--- src/rtl/sat_ctrl_pkg.sv ---
// Shared types for the sat phase controller: FSM states, result codes, analyze length.
package sat_ctrl_pkg;

   typedef enum logic [2:0] {
      S_IDLE, S_IMPLY, S_IMPLY_CHK, S_ANALYZE, S_ANA_CHK, S_BKT, S_DECIDE, S_DONE
   } state_t;

   typedef enum logic [1:0] {
      RES_SAT     = 2'b00,
      RES_UNSAT   = 2'b01,
      RES_BKT_OUT = 2'b10,
      RES_ABORT   = 2'b11
   } result_t;

   // learnt_lit settles in the first cycle, max_lvl in the second
   localparam int ANALYZE_CYC = 2;

endpackage

--- src/rtl/sat_phase_ctrl_if.sv ---
// Bin-manager handshake: start with base level, done pulse with result code.
interface sat_phase_ctrl_if #(
   parameter int WIDTH_LVL = 10
);
   logic                 start_i;
   logic [WIDTH_LVL-1:0] base_lvl_i;
   logic                 done_o;
   logic [1:0]           result_o;

   modport master (output start_i, base_lvl_i, input done_o, result_o);
   modport slave  (input start_i, base_lvl_i, output done_o, result_o);
endinterface

--- src/rtl/sat_phase_ctrl_lvl_max.sv ---
// lvl_max_below: largest slice max_lvl strictly below cur_lvl, 0 when none; balanced max tree.
module lvl_max_below #(
   parameter int NUM_VARS  = 8,
   parameter int WIDTH_LVL = 10
) (
   input  logic [NUM_VARS*WIDTH_LVL-1:0] lvl,
   input  logic [WIDTH_LVL-1:0]          cur_lvl,
   output logic [WIDTH_LVL-1:0]          bkt
);
   localparam int NP = 1 << $clog2(NUM_VARS);

   logic [NUM_VARS-1:0][WIDTH_LVL-1:0] lvls;
   logic [WIDTH_LVL-1:0]               node [1:2*NP-1];

   assign lvls = lvl;

   // masked-out and padding leaves read as 0, which is also the "none below" answer
   for (genvar k = 0; k < NP; k++) begin : g_leaf
      if (k < NUM_VARS) begin : g_live
         assign node[NP+k] = (lvls[k] < cur_lvl) ? lvls[k] : '0;
      end else begin : g_pad
         assign node[NP+k] = '0;
      end
   end

   for (genvar i = 1; i < NP; i++) begin : g_node
      assign node[i] = (node[2*i] > node[2*i+1]) ? node[2*i] : node[2*i+1];
   end

   assign bkt = node[1];
endmodule

--- src/rtl/sat_phase_ctrl.sv ---
// sat_phase_ctrl: sequences one bin's var slices through imply/analyze/backtrack/decide.
// Define SAT_CTRL_STATS_EN to add saturating decide/conflict counters.
module sat_phase_ctrl
   import sat_ctrl_pkg::*;
#(
   parameter int NUM_VARS       = 8,
   parameter int WIDTH_LVL      = 10,
   parameter int IMPLY_MAX_ITER = 16
) (
   input  logic                          clk,
   input  logic                          rst,
   sat_phase_ctrl_if.slave               bm,
   input  logic [NUM_VARS-1:0]           var_free_i,
   input  logic [NUM_VARS-1:0]           find_imply_i,
   input  logic [NUM_VARS-1:0]           find_conflict_i,
   input  logic [NUM_VARS*WIDTH_LVL-1:0] max_lvl_i,
   output logic [NUM_VARS-1:0]           valid_from_decision_o,
   output logic                          apply_imply_o,
   output logic                          apply_analyze_o,
   output logic                          apply_bkt_o,
`ifdef SAT_CTRL_STATS_EN
   output logic [15:0]                   n_decide_o,
   output logic [15:0]                   n_conflict_o,
`endif
   output logic [WIDTH_LVL-1:0]          cur_lvl_o,
   output logic [WIDTH_LVL-1:0]          bkt_lvl_o
);
   localparam int CW = $clog2(NUM_VARS + 1);
   localparam int IW = $clog2(IMPLY_MAX_ITER + 1);
   localparam int AW = (ANALYZE_CYC > 1) ? $clog2(ANALYZE_CYC) : 1;

   state_t               state;
   result_t              result;
   logic                 done;
   logic [IW-1:0]        iter;
   logic [IW-1:0]        iter_inc;
   logic [CW-1:0]        prev_cnt;
   logic [CW-1:0]        imp_cnt;
   logic [AW-1:0]        ana_cnt;
   logic [WIDTH_LVL-1:0] base_lvl;
   logic [WIDTH_LVL-1:0] bkt;
   logic [NUM_VARS-1:0]  free_low;

   assign bm.done_o   = done;
   assign bm.result_o = result;

   lvl_max_below #(.NUM_VARS(NUM_VARS), .WIDTH_LVL(WIDTH_LVL)) u_max (
      .lvl     (max_lvl_i),
      .cur_lvl (cur_lvl_o),
      .bkt     (bkt)
   );

   always_comb begin
      imp_cnt = '0;
      for (int k = 0; k < NUM_VARS; k++) imp_cnt = imp_cnt + CW'(find_imply_i[k]);
   end

   assign iter_inc = iter + IW'(1);
   assign free_low = var_free_i & (~var_free_i + NUM_VARS'(1));

   always_ff @(posedge clk) begin
      if (!rst) begin
         state                 <= S_IDLE;
         valid_from_decision_o <= '0;
         apply_imply_o         <= 1'b0;
         apply_analyze_o       <= 1'b0;
         apply_bkt_o           <= 1'b0;
         cur_lvl_o             <= '0;
         bkt_lvl_o             <= '0;
         base_lvl              <= '0;
         done                  <= 1'b0;
         result                <= RES_SAT;
         iter                  <= '0;
         prev_cnt              <= '0;
         ana_cnt               <= '0;
      end else begin
         valid_from_decision_o <= '0;
         apply_imply_o         <= 1'b0;
         apply_bkt_o           <= 1'b0;
         done                  <= 1'b0;
         case (state)
            S_IDLE: if (bm.start_i) begin
               cur_lvl_o     <= bm.base_lvl_i;
               base_lvl      <= bm.base_lvl_i;
               iter          <= '0;
               prev_cnt      <= '0;
               apply_imply_o <= 1'b1;
               state         <= S_IMPLY;
            end
            S_IMPLY: state <= S_IMPLY_CHK;
            // Strobes are registered, so the decide choice is made here and the
            // DECIDE cycle itself carries the one-hot strobe and the new level.
            S_IMPLY_CHK: begin
               if (|find_conflict_i) begin
                  apply_analyze_o <= 1'b1;
                  ana_cnt         <= '0;
                  state           <= S_ANALYZE;
               end else if (imp_cnt > prev_cnt) begin
                  if (iter_inc == IW'(IMPLY_MAX_ITER)) begin
                     result <= RES_ABORT;
                     done   <= 1'b1;
                     state  <= S_DONE;
                  end else begin
                     iter          <= iter_inc;
                     prev_cnt      <= imp_cnt;
                     apply_imply_o <= 1'b1;
                     state         <= S_IMPLY;
                  end
               end else if (var_free_i == '0) begin
                  result <= RES_SAT;
                  done   <= 1'b1;
                  state  <= S_DONE;
               end else if (&cur_lvl_o) begin
                  result <= RES_ABORT;
                  done   <= 1'b1;
                  state  <= S_DONE;
               end else begin
                  valid_from_decision_o <= free_low;
                  cur_lvl_o             <= cur_lvl_o + WIDTH_LVL'(1);
                  state                 <= S_DECIDE;
               end
            end
            S_ANALYZE: begin
               if (ana_cnt == AW'(ANALYZE_CYC - 1)) state <= S_ANA_CHK;
               else ana_cnt <= ana_cnt + AW'(1);
            end
            S_ANA_CHK: begin
               apply_analyze_o <= 1'b0;
               if (cur_lvl_o == '0) begin
                  result <= RES_UNSAT;
                  done   <= 1'b1;
                  state  <= S_DONE;
               end else if (bkt < base_lvl) begin
                  bkt_lvl_o <= bkt;
                  result    <= RES_BKT_OUT;
                  done      <= 1'b1;
                  state     <= S_DONE;
               end else begin
                  bkt_lvl_o   <= bkt;
                  apply_bkt_o <= 1'b1;
                  state       <= S_BKT;
               end
            end
            S_BKT: begin
               cur_lvl_o     <= bkt_lvl_o;
               iter          <= '0;
               prev_cnt      <= '0;
               apply_imply_o <= 1'b1;
               state         <= S_IMPLY;
            end
            S_DECIDE: begin
               apply_imply_o <= 1'b1;
               state         <= S_IMPLY;
            end
            S_DONE:  state <= S_IDLE;
            default: state <= S_IDLE;
         endcase
      end
   end

`ifdef SAT_CTRL_STATS_EN
   always_ff @(posedge clk) begin
      if (!rst) begin
         n_decide_o   <= '0;
         n_conflict_o <= '0;
      end else if (state == S_IDLE && bm.start_i) begin
         n_decide_o   <= '0;
         n_conflict_o <= '0;
      end else begin
         if (state == S_DECIDE && n_decide_o != 16'hFFFF) n_decide_o <= n_decide_o + 16'd1;
         if (state == S_ANALYZE && ana_cnt == '0 && n_conflict_o != 16'hFFFF)
            n_conflict_o <= n_conflict_o + 16'd1;
      end
   end
`endif

endmodule
--- src/flat_wrapper.sv ---
// flat-port wrapper written by rule: the top's interface ports become plain ports
module sat_phase_ctrl_flat import sat_ctrl_pkg::*;
#(
   parameter int NUM_VARS       = 8,
   parameter int WIDTH_LVL      = 10,
   parameter int IMPLY_MAX_ITER = 16
)
  (clk, rst, var_free_i, find_imply_i, find_conflict_i, max_lvl_i, valid_from_decision_o, apply_imply_o, apply_analyze_o, apply_bkt_o, cur_lvl_o, bkt_lvl_o, bm_start_i, bm_base_lvl_i, bm_done_o, bm_result_o);
  sat_phase_ctrl_if #(.WIDTH_LVL(WIDTH_LVL)) bm_i ();
  input  logic clk;
  input  logic rst;
  input  logic [NUM_VARS-1:0] var_free_i;
  input  logic [NUM_VARS-1:0] find_imply_i;
  input  logic [NUM_VARS-1:0] find_conflict_i;
  input  logic [NUM_VARS*WIDTH_LVL-1:0] max_lvl_i;
  output logic [NUM_VARS-1:0] valid_from_decision_o;
  output logic apply_imply_o;
  output logic apply_analyze_o;
  output logic apply_bkt_o;
  output logic [WIDTH_LVL-1:0] cur_lvl_o;
  output logic [WIDTH_LVL-1:0] bkt_lvl_o;
  input wire logic [$bits(bm_i.start_i)-1:0] bm_start_i;
  input wire logic [$bits(bm_i.base_lvl_i)-1:0] bm_base_lvl_i;
  output wire logic [$bits(bm_i.done_o)-1:0] bm_done_o;
  output wire logic [$bits(bm_i.result_o)-1:0] bm_result_o;
  assign bm_i.start_i = bm_start_i;
  assign bm_i.base_lvl_i = bm_base_lvl_i;
  assign bm_done_o = bm_i.done_o;
  assign bm_result_o = bm_i.result_o;
  sat_phase_ctrl #(.NUM_VARS(NUM_VARS), .WIDTH_LVL(WIDTH_LVL), .IMPLY_MAX_ITER(IMPLY_MAX_ITER)) u_core (.clk(clk), .rst(rst), .bm(bm_i), .var_free_i(var_free_i), .find_imply_i(find_imply_i), .find_conflict_i(find_conflict_i), .max_lvl_i(max_lvl_i), .valid_from_decision_o(valid_from_decision_o), .apply_imply_o(apply_imply_o), .apply_analyze_o(apply_analyze_o), .apply_bkt_o(apply_bkt_o), .cur_lvl_o(cur_lvl_o), .bkt_lvl_o(bkt_lvl_o));
endmodule
--- config.mk ---
export PLATFORM = ihp-sg13g2
export DESIGN_NAME = sat_phase_ctrl_flat
export DESIGN_NICKNAME = d
export VERILOG_FILES = /design/src/rtl/sat_ctrl_pkg.sv /design/src/rtl/sat_phase_ctrl_if.sv /design/src/rtl/sat_phase_ctrl_lvl_max.sv /design/src/rtl/sat_phase_ctrl.sv /design/src/flat_wrapper.sv
export SDC_FILE = /design/constraint.sdc
export NUM_CORES = 1
export LEC_CHECK = 0
export BUFFER_PORTS_ARGS = -buffer_cell sg13g2_buf_4
export CORE_MARGIN = 24
export CORE_UTILIZATION = 30
export DETAILED_ROUTE_END_ITERATION = 8
export PLACE_DENSITY = 0.43
export SETUP_SLACK_MARGIN = 0.15
export SYNTH_ARGS = -nofsm -noshare
export SYNTH_HDL_FRONTEND = slang
export SYNTH_SLANG_ARGS = --single-unit
export TNS_END_PERCENT = 20
--- constraint.sdc ---
create_clock -name clk -period 9.6 [get_ports clk]
set_input_delay 1.44 -clock clk [delete_from_list [all_inputs] [get_ports clk]]
set_output_delay 1.44 -clock clk [all_outputs]
set_load 0.005 [all_outputs]
==> results of run 1 <==
[per-stage QoR]
step	area [µm²]	utilization [%]	hold slack, ns	total power [mW]
after floorplan	19300	-	0.258	1.91
after global placement	19200	31.2	0.269	1.97
after detailed placement	19200	31.2	0.286	1.96
after CTS	20000	32.5	0.293	2.32
after global routing	20000	32.5	0.312	2.50
final	20000	32.5	0.287	2.31
[worst max-delay path: cells and delay by family]
kind	cells	cell delay [ns]
AND/OR/NAND/NOR	8	1.17
AO/OA/AOI/OAI	15	3.05
buffers and inverters	7	1.20
multiplexers	2	0.49
[flip-flops by register name (all words and copies together) (netlist names)]
register,cells
u_core.prev_cnt,4
u_core.cur_lvl_o,10
u_core.state,3
u_core.apply_imply_o,1
u_core.valid_from_decision_o,8
u_core.bm.result_o,2
u_core.ana_cnt,1
u_core.apply_bkt_o,1
u_core.apply_analyze_o,1
u_core.bkt_lvl_o,10
u_core.bm.done_o,1
u_core.iter,5
u_core.base_lvl,10
[report_power, final]
| part | internal [mW] | switching (mW) |
|---|---|---|
| sequential | 0.350 | 0.0211 |
| combinational | 0.672 | 0.922 |
| clock | 0.251 | 0.0947 |
| total | 1.27 | 1.04 |
[cell usage in the layout, fill, tap and decap left out, drive strengths merged, types with 25 or more instances in the layout]
cell type  Yosys  final
nor2b         52     52
dfrbpq        57     57
o21ai        154    154
nand2        146    146
nand4         37     37
a221oi        79     79
nand3         63     63
nand2b        90     90
a22oi         59     59
a21o          49     49
nor4          25     25
buf          250    238
mux2          45     45
tiehi          1     57
and2          47     47
or2           26     26
nor3          50     50
nor2         136    136
inv          105    112
a21oi        120    120
[area by class of cell]
cell class | count | area (µm²) | share of cell area, %
multi-input cells | 1261 | 12700 | 63.6
flip-flops and latches | 57 | 2790 | 14.0
repair buffers | 221 | 2690 | 13.5
clock buffers | 17 | 749 | 3.75
inverters | 105 | 586 | 2.93
tie cells | 57 | 414 | 2.07
clock inverters | 7 | 38.1 | 0.191
[cell families after synthesis]
logic type	after synthesis	synth area share, %
AOI/OAI and AO/OA	461	26.0
xor gates and xnor gates	35	2.69
buffers and inverters	355	17.9
DFF	57	14.8
muxes	45	4.36
other	1	0.0384
and+or+nand+nor	720	34.2
[per-layer routing]
layer,share of wire [%],up-vias,track usage [%]
Metal5,0.12,-,0
Metal4,4.5,4,0.230
Metal3,46,342,13.8
Metal2,49,5378,19.8
Metal1,-,5825,-
[worst min-delay path by stage]
stage / startpoint / to / slack (ns)
6_report: u_core.apply_analyze_o / u_core.apply_analyze_o / 0.29
2_1_floorplan: u_core.iter[4] / u_core.iter[4] / 0.26
5_1_grt: u_core.apply_analyze_o / u_core.apply_analyze_o / 0.31
3_3_place_gp: u_core.iter[4] / u_core.iter[4] / 0.27
4_1_cts: u_core.apply_analyze_o / u_core.apply_analyze_o / 0.29
3_5_place_dp: u_core.apply_analyze_o / u_core.apply_analyze_o / 0.29
==> qor.txt, run 1 <==
total gr overflow: 0
Nets: 1837
Syn-to-layout area delta: 5.73%
diodes inserted: 0
Total Wirelength: 57500 µm
Critical R2R Capture: u_core.apply_bkt_o
HPWL after detailed placement: 49100 µm
Hold Violations, Final: 0
top cell type's share of synthesized area: 14.8%
final setup TNS: 0 ns
Top FF cell, synth: dfrbpq_1
DRT antenna net count: 0
cell taking the most area after synthesis: dfrbpq_1
non-filler instance count after layout: 1725
CP endpoint kind: flop
vias in the first global route: 11600
WL/cell: 33.3 µm
Yosys cell types: 42
Max Slew Vio Count: 0
Routed Metal2 length: 28300 µm
CP arrival: 7.34 ns
CTS Sinks: 57
Post-Synthesis Cells: 1674
Chip Height: 299 µm
port buffer count: 150
Die Wd: 299 µm
Post-Synthesis Mean Instance Area: 11.3 µm²
Worst Setup Path Type: in2reg
GRT Overall Usage: 8.31%
Metal4 wire length: 2590 µm
via density per instance: 6.70
CTS Buf Count: 17
first-pass GRT wire length: 85300 µm
max-fanout violation count: 1
Post-CTS Setup Inserts: 0
Synthesis Warnings: 1
Core ar.: 61600 µm²
HP Class: reg2reg
Static Leak: 2670 nW
Post-Syn Area: 18900 µm²
CTS root buf: buf_8
Reg2Reg Depth: 30
Slew HR: 69.9%
Startpoint Class: input port
Least-Margin Pin Slew: 0.755 ns
r2r setup slk: 3.12 ns
fin worst setup slack: 2.43 ns
CP peak stage delay: 0.41 ns
VDD IR max: 6240 µV
vias: 11500
worst reg2reg startpoint: u_core.cur_lvl_o[2]
Worst-Skew Late Latency: 0.29 ns
setup violators final: 0
most frequent cell after synthesis: o21ai_1
Max Root-Sink Buffers: 2
fin crit period: 7.17 ns
RSZ-0062 raised after global routing: no
initial cell density of the core: 30.7%
full die area: 89400 µm²
layout cell share with drive strength beyond 1: 12.0%
synth cell count leaders: o21ai_1, nand2_1, nor2_1, a21oi_1, buf_1
CP endpoint: u_core.apply_bkt_o
largest net degree at the start of global routing: 17
hold buffers post-CTS: 0
Top cell by count, worst path: a221oi_1
CTS tree: done
PostCTS Resize Cnt: 0
failing checks: fanout limit
Critical path origin: max_lvl_i[65]
Worst EP required: 9.77 ns
pre-CTS WS: 2.24 ns
f_max: 0.139 GHz
Worst-path clk slew: 0.03 ns
Critical Path Slowest Stage Cell: a221oi_1
CTS H-tree lvls: 4
Layout Skew: 0.00473 ns
Pre-Repair DR Iteration Count: 7
largest fanout on the critical path: 8
Synth Register Bits: 57
status: finished with violations
TAP cells: 0
Metal3 Routed Length: 26600 µm
DRT iter0 DRCs: 846
Placer Congestion: 0.557
max-capacitance violation count: 0
Final Cycle Share: 74.7%
hold depth: 2
post-synthesis sequential area ratio: 14.8%
Row Count: 65
Ports: 151
Fillers: 4289
DP Cell Count: 1701
top cells by area, synth: dfrbpq_1, o21ai_1, a221oi_1
pwr/cell area: 116 nW/µm²
DRC Markers: 0
antenna violations before repair: 0
No activity file was read; power rests on OpenSTA's default activity.
==> run 2, diff against run 1 <==
--- a/config.mk
+++ b/config.mk
@@ -5,11 +5,12 @@
 export SDC_FILE = /design/constraint.sdc
 export NUM_CORES = 1
 export LEC_CHECK = 0
+export ABC_AREA = 1
 export BUFFER_PORTS_ARGS = -buffer_cell sg13g2_buf_4
 export CORE_MARGIN = 24
 export CORE_UTILIZATION = 30
 export DETAILED_ROUTE_END_ITERATION = 8
-export PLACE_DENSITY = 0.43
+export PLACE_DENSITY = 0.45
 export SETUP_SLACK_MARGIN = 0.15
 export SYNTH_ARGS = -nofsm -noshare
 export SYNTH_HDL_FRONTEND = slang
==> constraint.sdc (replaced) <==
create_clock -name clk -period 5.8 [get_ports clk]
set_input_delay 0.87 -clock clk [delete_from_list [all_inputs] [get_ports clk]]
set_output_delay 0.87 -clock clk [all_outputs]
set_load 0.005 [all_outputs]
==> run 2 against run 1 <==
Against the previous run: the flow still finishes with violations (fanout limit); non-clock buffer count increased by 24; largest power group unchanged; flip-flop and latch count did not move; combinational power is 87% higher; first-iteration DRC count shrank 52%; routed wire length shrank 24%; via count is 18% lower; cell area down 11%.
==> qor.txt, run 2 <==
status: finished with violations (unchanged)
failing checks: fanout limit (unchanged)
Synth Register Bits: 57 (unchanged)
Hold Violations, Final: 0 (unchanged)
RSZ-0062 raised after global routing: no (unchanged)
Ports: 151 (unchanged)
Worst Setup Path Type: in2reg (unchanged)
Buffers & Inverters on Critical Path: 6 (was 7)
Sw Pwr: 2.14 mW (was 1.04 mW)
total gr overflow: 0 (unchanged)
HP Class: reg2reg (unchanged)
CTS Sinks: 57 (unchanged)
cell taking the most area after synthesis: dfrbpq_1 (unchanged)
post-synthesis sequential area ratio: 19.5% (was 14.8%)
compound-cell area share of the yosys netlist: 15.0% (was 26.0%)
DRT iter0 DRCs: 409 (was 846)
Max Slew Vio Count: 0 (unchanged)
Row Count: 57 (was 65)
commonest non-fill, non-tap cell in the layout: nand2_1 (was o21ai_1)
fin crit period: 5.18 ns
share of power burned in registers: 17.3% (was 16.0%)
Slew HR: 85.3% (was 69.9%)
Power Internal: 2.14 mW (was 1.27 mW)
initial cell density of the core: 30.5% (was 30.7%)
CTS tree: done (unchanged)
port buffer count: 150 (unchanged)
Final Cycle Share: 89.3%
most frequent cell after synthesis: nand2_1 (was o21ai_1)
xor and xnor area share after synthesis: 1.52% (was 2.69%)
largest net degree at the start of global routing: 17 (unchanged)
Syn-to-layout area delta: 23.8% (was 5.73%)
final setup TNS: 0 ns (unchanged)
Critical path origin: max_lvl_i[73] (was max_lvl_i[65])
Top delay family on crit path: simple AND/OR/NAND/NOR gates (was compound AO/OA/AOI/OAI gates)
CP peak stage delay: 0.27 ns (was 0.41 ns)
fin worst setup slack: 0.619 ns (was 2.43 ns)
max-fanout violation count: 1 (unchanged)
Top cell by count, worst path: nand2_2 (was a221oi_1)
largest family of logic cells by synthesized area: simple AND/OR/NAND/NOR gates (unchanged)
synth cell count leaders: nand2_1, nor2_1, inv_1, nand3_1 (was o21ai_1, nand2_1, nor2_1, a21oi_1, buf_1)
most frequent cells in the layout: nand2_1, nor2_1, inv_1 (was o21ai_1, buf_4, nand2_1)
Top FF cell, synth: dfrbpq_1 (unchanged)
worst reg2reg startpoint: u_core.cur_lvl_o[4] (was u_core.cur_lvl_o[2])
CTS H-tree lvls: 4 (unchanged)
vias in the first global route: 9515 (was 11600)
WL/cell: 25.6 µm (was 33.3 µm)
Comb pwr share: 69.4% (was 68.9%)
fin util: 37.7% (was 32.5%)
VDD IR max: 12000 µV (was 6240 µV)
Worst-path clk slew: 0.03 ns (about the same)
layout cell share with drive strength beyond 1: 17.0% (was 12.0%)
pre-CTS WS: 0.138 ns (was 2.24 ns)
Post-Synthesis Cells: 1441 (was 1674)
r2r setup slk: 0.70 ns (was 3.12 ns)
Post-Synthesis Mean Instance Area: 9.95 µm² (was 11.3 µm²)
antenna violations before repair: 0 (unchanged)
CP endpoint: u_core.bm.result_o[1] (was u_core.apply_bkt_o)
Core ar.: 47100 µm² (was 61600 µm²)
hold path start: u_core.iter[4] (was u_core.apply_analyze_o)
Worst EP required: 5.97 ns (was 9.77 ns)
Startpoint Class: input port (unchanged)
pwr/cell area: 241 nW/µm² (was 116 nW/µm²)
HPWL after detailed placement: 38200 µm (was 49100 µm)
DP Cell Count: 1661 (was 1701)
simple logic cell fraction of the synthesized area: 50.7% (was 34.2%)
Critical R2R Capture: u_core.bm.result_o[1] (was u_core.apply_bkt_o)
GRT Overall Usage: 7.97% (was 8.31%)
largest registers: u_core.base_lvl (10), u_core.bkt_lvl_o (10), u_core.cur_lvl_o (10) (unchanged)
TAP cells: 0 (unchanged)
Yosys cell types: 35 (was 42)
DRC Markers: 0 (unchanged)
Synthesis Warnings: 1 (unchanged)
full die area: 71100 µm² (was 89400 µm²)
CTS Buf Count: 17 (unchanged)
Worst-Skew Late Latency: 0.29 ns (about the same)
Pre-Repair DR Iteration Count: 5 (was 7)
multiplexer share of the synthesized area: 0% (was 4.36%)
top cell type's share of synthesized area: 19.5% (was 14.8%)
Post-Syn Area: 14300 µm² (was 18900 µm²)
Chip Height: 267 µm (was 299 µm)
via density per instance: 5.53 (was 6.70)
Top Layer Used: Metal5 (unchanged)
CP arrival: 5.36 ns (was 7.34 ns)
hold buffers post-CTS: 0 (unchanged)
Placer Congestion: 0.539 (was 0.557)
total power: 4.29 mW (was 2.31 mW)
Reg2Reg Depth: 57 (was 30)
CTS root buf: buf_8 (unchanged)
Nets: 1826 (was 1837)
sw frac: 50.0% (was 44.9%)
clock power share: 13.3% (was 15.0%)
Total Wirelength: 43900 µm (was 57500 µm)
Routed Metal2 length: 22900 µm (was 28300 µm)
Max Root-Sink Buffers: 2 (unchanged)
Least-Margin Pin Slew: 0.369 ns (was 0.755 ns)
setup violators final: 0 (unchanged)
first-pass GRT wire length: 65500 µm (was 85300 µm)
Layout Skew: 0.00983 ns (was 0.00473 ns)
non-filler instance count after layout: 1714 (was 1725)
Static Leak: 1890 nW (was 2670 nW)
diodes inserted: 0 (unchanged)
top cells by area, synth: dfrbpq_1, nand2_1, nor2_1 (was dfrbpq_1, o21ai_1, a221oi_1)
Die Wd: 267 µm (was 299 µm)
Critical Path Slowest Stage Cell: o21ai_1 (was a221oi_1)
largest fanout on the critical path: 8 (unchanged)
Metal4 wire length: 1040 µm (was 2590 µm)
number of cells on the critical path: 57 (was 32)
f_max: 0.193 GHz
max-capacitance violation count: 0 (unchanged)
DRT antenna net count: 0 (unchanged)
CP endpoint kind: flop (unchanged)
Metal3 Routed Length: 20000 µm (was 26600 µm)
vias: 9475 (was 11500)
run 2: cell type report:
| type | count | area [µm²] |
|---|---|---|
| Fill cell | 3256 | 29300 |
| Multi-Input combinational cell | 1125 | 9680 |
| Timing Repair Buffer | 245 | 2910 |
| Sequential cell | 57 | 2800 |
| Inverter | 206 | 1180 |
| Clock buffer | 17 | 749 |
| Tie cell | 57 | 414 |
| Clock inverter | 7 | 38.1 |
run 2: what timing repair did:
| action | in CTS | in global routing |
|---|---|---|
| endpoints found under the setup margin | 0 | 5 |
| setup buffers | 0 | 29 |
| resized for setup | 0 | 27 |
run 2: logic make-up after synthesis:
group / after synthesis
compound gates: 222
xor+xnor: 15
buf+inv: 258
flops: 57
other cells: 1
simple gates: 888
run 2: worst reg2reg max path: cells and delay by family, from the launching register on:
kind	cells	stage delay, ns
and+or+nand+nor	47	3.30
buffers and inverters	7	0.93
AOI/OAI and AO/OA	3	0.42
DFF	1	0.34
run 2: how the worst min path moves through the flow:
stage                          end  cells after the start
floorplan           u_core.iter[4]                      2
global placement    u_core.iter[4]                      2
detailed placement  u_core.iter[4]                      2
CTS                 u_core.iter[4]                      2
global route        u_core.iter[4]                      2
finish              u_core.iter[4]                      2
run 2: stage by stage:
stage / cell area [µm²] / hold WS [ns]
2_1_floorplan: 14700 / 0.253
3_3_place_gp: 16700 / 0.270
3_5_place_dp: 16700 / 0.266
4_1_cts: 17500 / 0.275
5_1_grt: 17800 / 0.304
6_report: 17800 / 0.272
run 2: power by group through the flow:
stage          clock network, mW  logic [mW]  registers [mW]
4_1_cts                    0.581        2.85           0.744
5_1_grt                    0.599        3.36           0.754
3_5_place_dp                   0        2.83           0.748
2_1_floorplan                  0        2.21           0.697
6_report                   0.572        2.97           0.741
3_3_place_gp                   0        2.83           0.750
run 2: metal layers:
metal / vias to the layer above / track usage, %
Metal2: 4233 / 19.1
Metal1: 5102 / -
Metal5: - / 0
Metal4: 2 / 0.0716
Metal3: 138 / 13.3
==> run 3, diff against run 2 <==
--- a/config.mk
+++ b/config.mk
@@ -14,5 +14,6 @@
 export SETUP_SLACK_MARGIN = 0.15
 export SYNTH_ARGS = -nofsm -noshare
 export SYNTH_HDL_FRONTEND = slang
+export SYNTH_HIERARCHICAL = 1
 export SYNTH_SLANG_ARGS = --single-unit
 export TNS_END_PERCENT = 20
==> run 3 against run 2 <==
Against the previous run: the flow still finishes with violations (fanout limit); routed wire length increased by 1.7%; clock-buffer cell count unchanged; first-iteration DRC count increased by 11%; global-route usage about the same; critical endpoint is now u_core/bm.result_o[0]; die area increased by 3.0%; synthesized cell count increased by 2.9%; sequential share of layout area decreased by 0.63 points; register-to-register slack improved by 0.06 ns; non-clock buffer count increased by 16.
==> qor.txt, run 3 <==
GRT Overall Usage: 8.01% (was 7.97%)
first-pass GRT wire length: 67300 µm (was 65500 µm)
status: finished with violations (unchanged)
Slew HR: 85.5% (was 85.3%)
Layout Skew: 0.00248 ns (was 0.00983 ns)
max-capacitance violation count: 0 (unchanged)
Worst-path clk slew: 0.03 ns (about the same)
WL/cell: 25.2 µm (was 25.6 µm)
Row Count: 58 (was 57)
total gr overflow: 0 (unchanged)
largest net degree at the start of global routing: 17 (unchanged)
antenna violations before repair: 0 (unchanged)
hold path start: u_core/prev_cnt[0] (was u_core.iter[4])
number of cells on the critical path: 60 (was 57)
Top cell by count, worst path: nand2_1 (was nand2_2)
via density per instance: 5.51 (was 5.53)
routing usage on Metal3: 13.1% (was 13.3%)
Buffers & Inverters on Critical Path: 9 (was 6)
HP Class: reg2reg (unchanged)
Reg2Reg Depth: 52 (was 57)
Max Root-Sink Buffers: 2 (unchanged)
f_max: 0.193 GHz (about the same)
Synthesis Warnings: 5 (was 1)
CTS H-tree lvls: 4 (unchanged)
setup violators final: 0 (unchanged)
Synth Register Bits: 57 (unchanged)
commonest non-fill, non-tap cell in the layout: nand2_1 (unchanged)
CTS Buf Count: 17 (unchanged)
Yosys cell types: 37 (was 35)
final setup TNS: 0 ns (unchanged)
top cell type's share of synthesized area: 19.3% (was 19.5%)
vias: 9768 (was 9475)
Fillers: 3397 (was 3256)
r2r setup slk: 0.76 ns (was 0.70 ns)
most frequent cells in the layout: nand2_1, inv_1, nor2_1 (was nand2_1, nor2_1, inv_1)
Placer Congestion: 0.534 (was 0.539)
Ports: 151 (unchanged)
Total Wirelength: 44700 µm (was 43900 µm)
Least-Margin Pin Slew: 0.362 ns (was 0.369 ns)
Post-Synthesis Cells: 1483 (was 1441)
vias in the first global route: 9696 (was 9515)
DRT iter0 DRCs: 454 (was 409)
Core ar.: 48700 µm² (was 47100 µm²)
DRC Markers: 0 (unchanged)
CP peak stage delay: 0.24 ns (was 0.27 ns)
initial cell density of the core: 30.5% (about the same)
hold depth: 2 (unchanged)
largest fanout on the critical path: 8 (unchanged)
HPWL after detailed placement: 38500 µm (was 38200 µm)
Pre-Repair DR Iteration Count: 4 (was 5)
RSZ-0062 raised after global routing: no (unchanged)
max-fanout violation count: 1 (unchanged)
CP arrival: 5.35 ns (was 5.36 ns)
port buffer count: 150 (unchanged)
layout cell share with drive strength beyond 1: 20.7% (was 17.0%)
Worst Setup Path Type: in2reg (unchanged)
CTS tree: done (unchanged)
Syn-to-layout area delta: 24.3% (was 23.8%)
synth cell count leaders: nand2_1, inv_1, nor2_1, nand3_1, nand2_2 (was nand2_1, nor2_1, inv_1, nand3_1)
full die area: 73200 µm² (was 71100 µm²)
Final Cycle Share: 89.2% (was 89.3%)
Nets: 1886 (was 1826)
TAP cells: 0 (unchanged)
Post-Syn Area: 14900 µm² (was 14300 µm²)
most frequent cell after synthesis: nand2_1 (unchanged)
Top delay family on crit path: simple AND/OR/NAND/NOR gates (unchanged)
Die Wd: 271 µm (was 267 µm)
CTS root buf: buf_8 (unchanged)
top cells by area, synth: nand2_1, dfrbpq_1, nand3_1 (was dfrbpq_1, nand2_1, nor2_1)
CP endpoint kind: flop (unchanged)
Top FF cell, synth: dfrbpq_1 (unchanged)
post-synthesis sequential area ratio: 18.8% (was 19.5%)
worst reg2reg startpoint: u_core/cur_lvl_o[4] (was u_core.cur_lvl_o[4])
fin crit period: 5.17 ns (was 5.18 ns)
cell taking the most area after synthesis: nand2_1 (was dfrbpq_1)
Design Area, Final: 18500 µm² (was 17800 µm²)
diodes inserted: 0 (unchanged)
WHS Endpoint: u_core/prev_cnt[0] (was u_core.iter[4])
CTS Sinks: 57 (unchanged)
Critical Path Slowest Stage Cell: o21ai_1 (unchanged)
Post-Synthesis Mean Instance Area: 10.0 µm² (was 9.95 µm²)
hold buffers post-CTS: 0 (unchanged)
Metal2 Track Usage GR: 19.6% (was 19.1%)
failing checks: fanout limit (unchanged)
grt Metal4 use: 0% (was 0.0716%)
Worst EP required: 5.98 ns (was 5.97 ns)
GRT Max-Usage Layer: Metal2 (unchanged)
Critical R2R Capture: u_core/bm.result_o[1] (was u_core.bm.result_o[1])
Chip Height: 271 µm (was 267 µm)
Placed Area: 17300 µm² (was 16700 µm²)
Startpoint Class: input port (unchanged)
Hold Violations, Final: 0 (unchanged)
Max Slew Vio Count: 0 (unchanged)
largest registers: u_core/base_lvl (10), u_core/bkt_lvl_o (10), u_core/cur_lvl_o (10) (was u_core.base_lvl (10), u_core.bkt_lvl_o (10), u_core.cur_lvl_o (10))
Worst-Skew Late Latency: 0.29 ns (about the same)
DRT antenna net count: 0 (unchanged)
==> run 3: cell types whose count changed in the layout (fill, tap and decap cells not counted), moves of 9 or more <==
cell	previous run	this run
nor2b_2	3	12
nand2_2	54	98
a21oi_1	86	70
nand3_1	112	141
o21ai_1	87	60
nor2_1	211	166
nand2_1	349	382
==> run 3: layout make-up <==
class                           instances  area (µm²)  area share [%]
Timing Repair Buffer                  261        3090            16.7
Multi-Input combinational cell       1157       10200            54.9
Tie cell                               57         414            2.24
Sequential cell                        57        2790            15.1
Clock buffer                           17         749            4.05
Inverter                              218        1250            6.77
Clock inverter                          7        38.1           0.206
==> run 3: layer usage <==
layer | wire length (µm) | share of wire, %
Metal2 | 24200 | 54
Metal3 | 19400 | 43
Metal4 | 1080 | 2.4
Metal5 | 33 | 0.074
==> run 3: worst max-delay path by stage <==
| stage | end | startpoint | slack (ns) |
|---|---|---|---|
| floorplan | u_core/bm.result_o[0] | max_lvl_i[40] | 0.94 |
| global placement | u_core/bm.result_o[1] | max_lvl_i[40] | 0.09 |
| detailed placement | u_core/bm.result_o[1] | max_lvl_i[3] | 0.11 |
| CTS | u_core/bm.result_o[1] | max_lvl_i[3] | 0.38 |
| global route | u_core/bm.result_o[1] | max_lvl_i[13] | 0.15 |
| finish | u_core/bm.result_o[0] | max_lvl_i[3] | 0.63 |
==> run 3: through the flow <==
stage	std cells	utilization [%]	hold WS (ns)	setup slack, ns
floorplan	1539	-	0.266	0.944
global placement	1718	35.5	0.288	0.0881
detailed placement	1718	35.5	0.284	0.109
CTS	1742	37.1	0.293	0.382
global route	1774	37.9	0.304	0.146
finish	1774	37.9	0.292	0.625
==> run 3: kinds of logic (layout without fill, tap and decap cells) <==
family	count (synthesis)	count (layout)	synth area share [%]
buffers and inverters	268	503	13.5
XOR/XNOR	10	10	0.976
AO/OA/AOI/OAI	193	193	13.0
flip-flops	57	57	18.8
AND/OR/NAND/NOR	954	954	53.7
other	1	57	0.0488
==> run 3: what timing repair did <==
action / in CTS / in global routing
endpoints found under the setup margin: 0 / 5
endpoints found under the hold margin: 0 / 0
gates resized for setup: 0 / 48
setup buffers: 0 / 32
==> run 3: worst reg2reg max path: cells and delay by family (launching register included) <==
family / cells / stage delay, ns
buf+inv: 5 / 0.85
simple gates: 40 / 2.98
compound gates: 7 / 0.77
flops: 1 / 0.34
Power of run 3 is not shown: default switching activity piles up to over one toggle a cycle in this logic, so the estimate is an artifact.
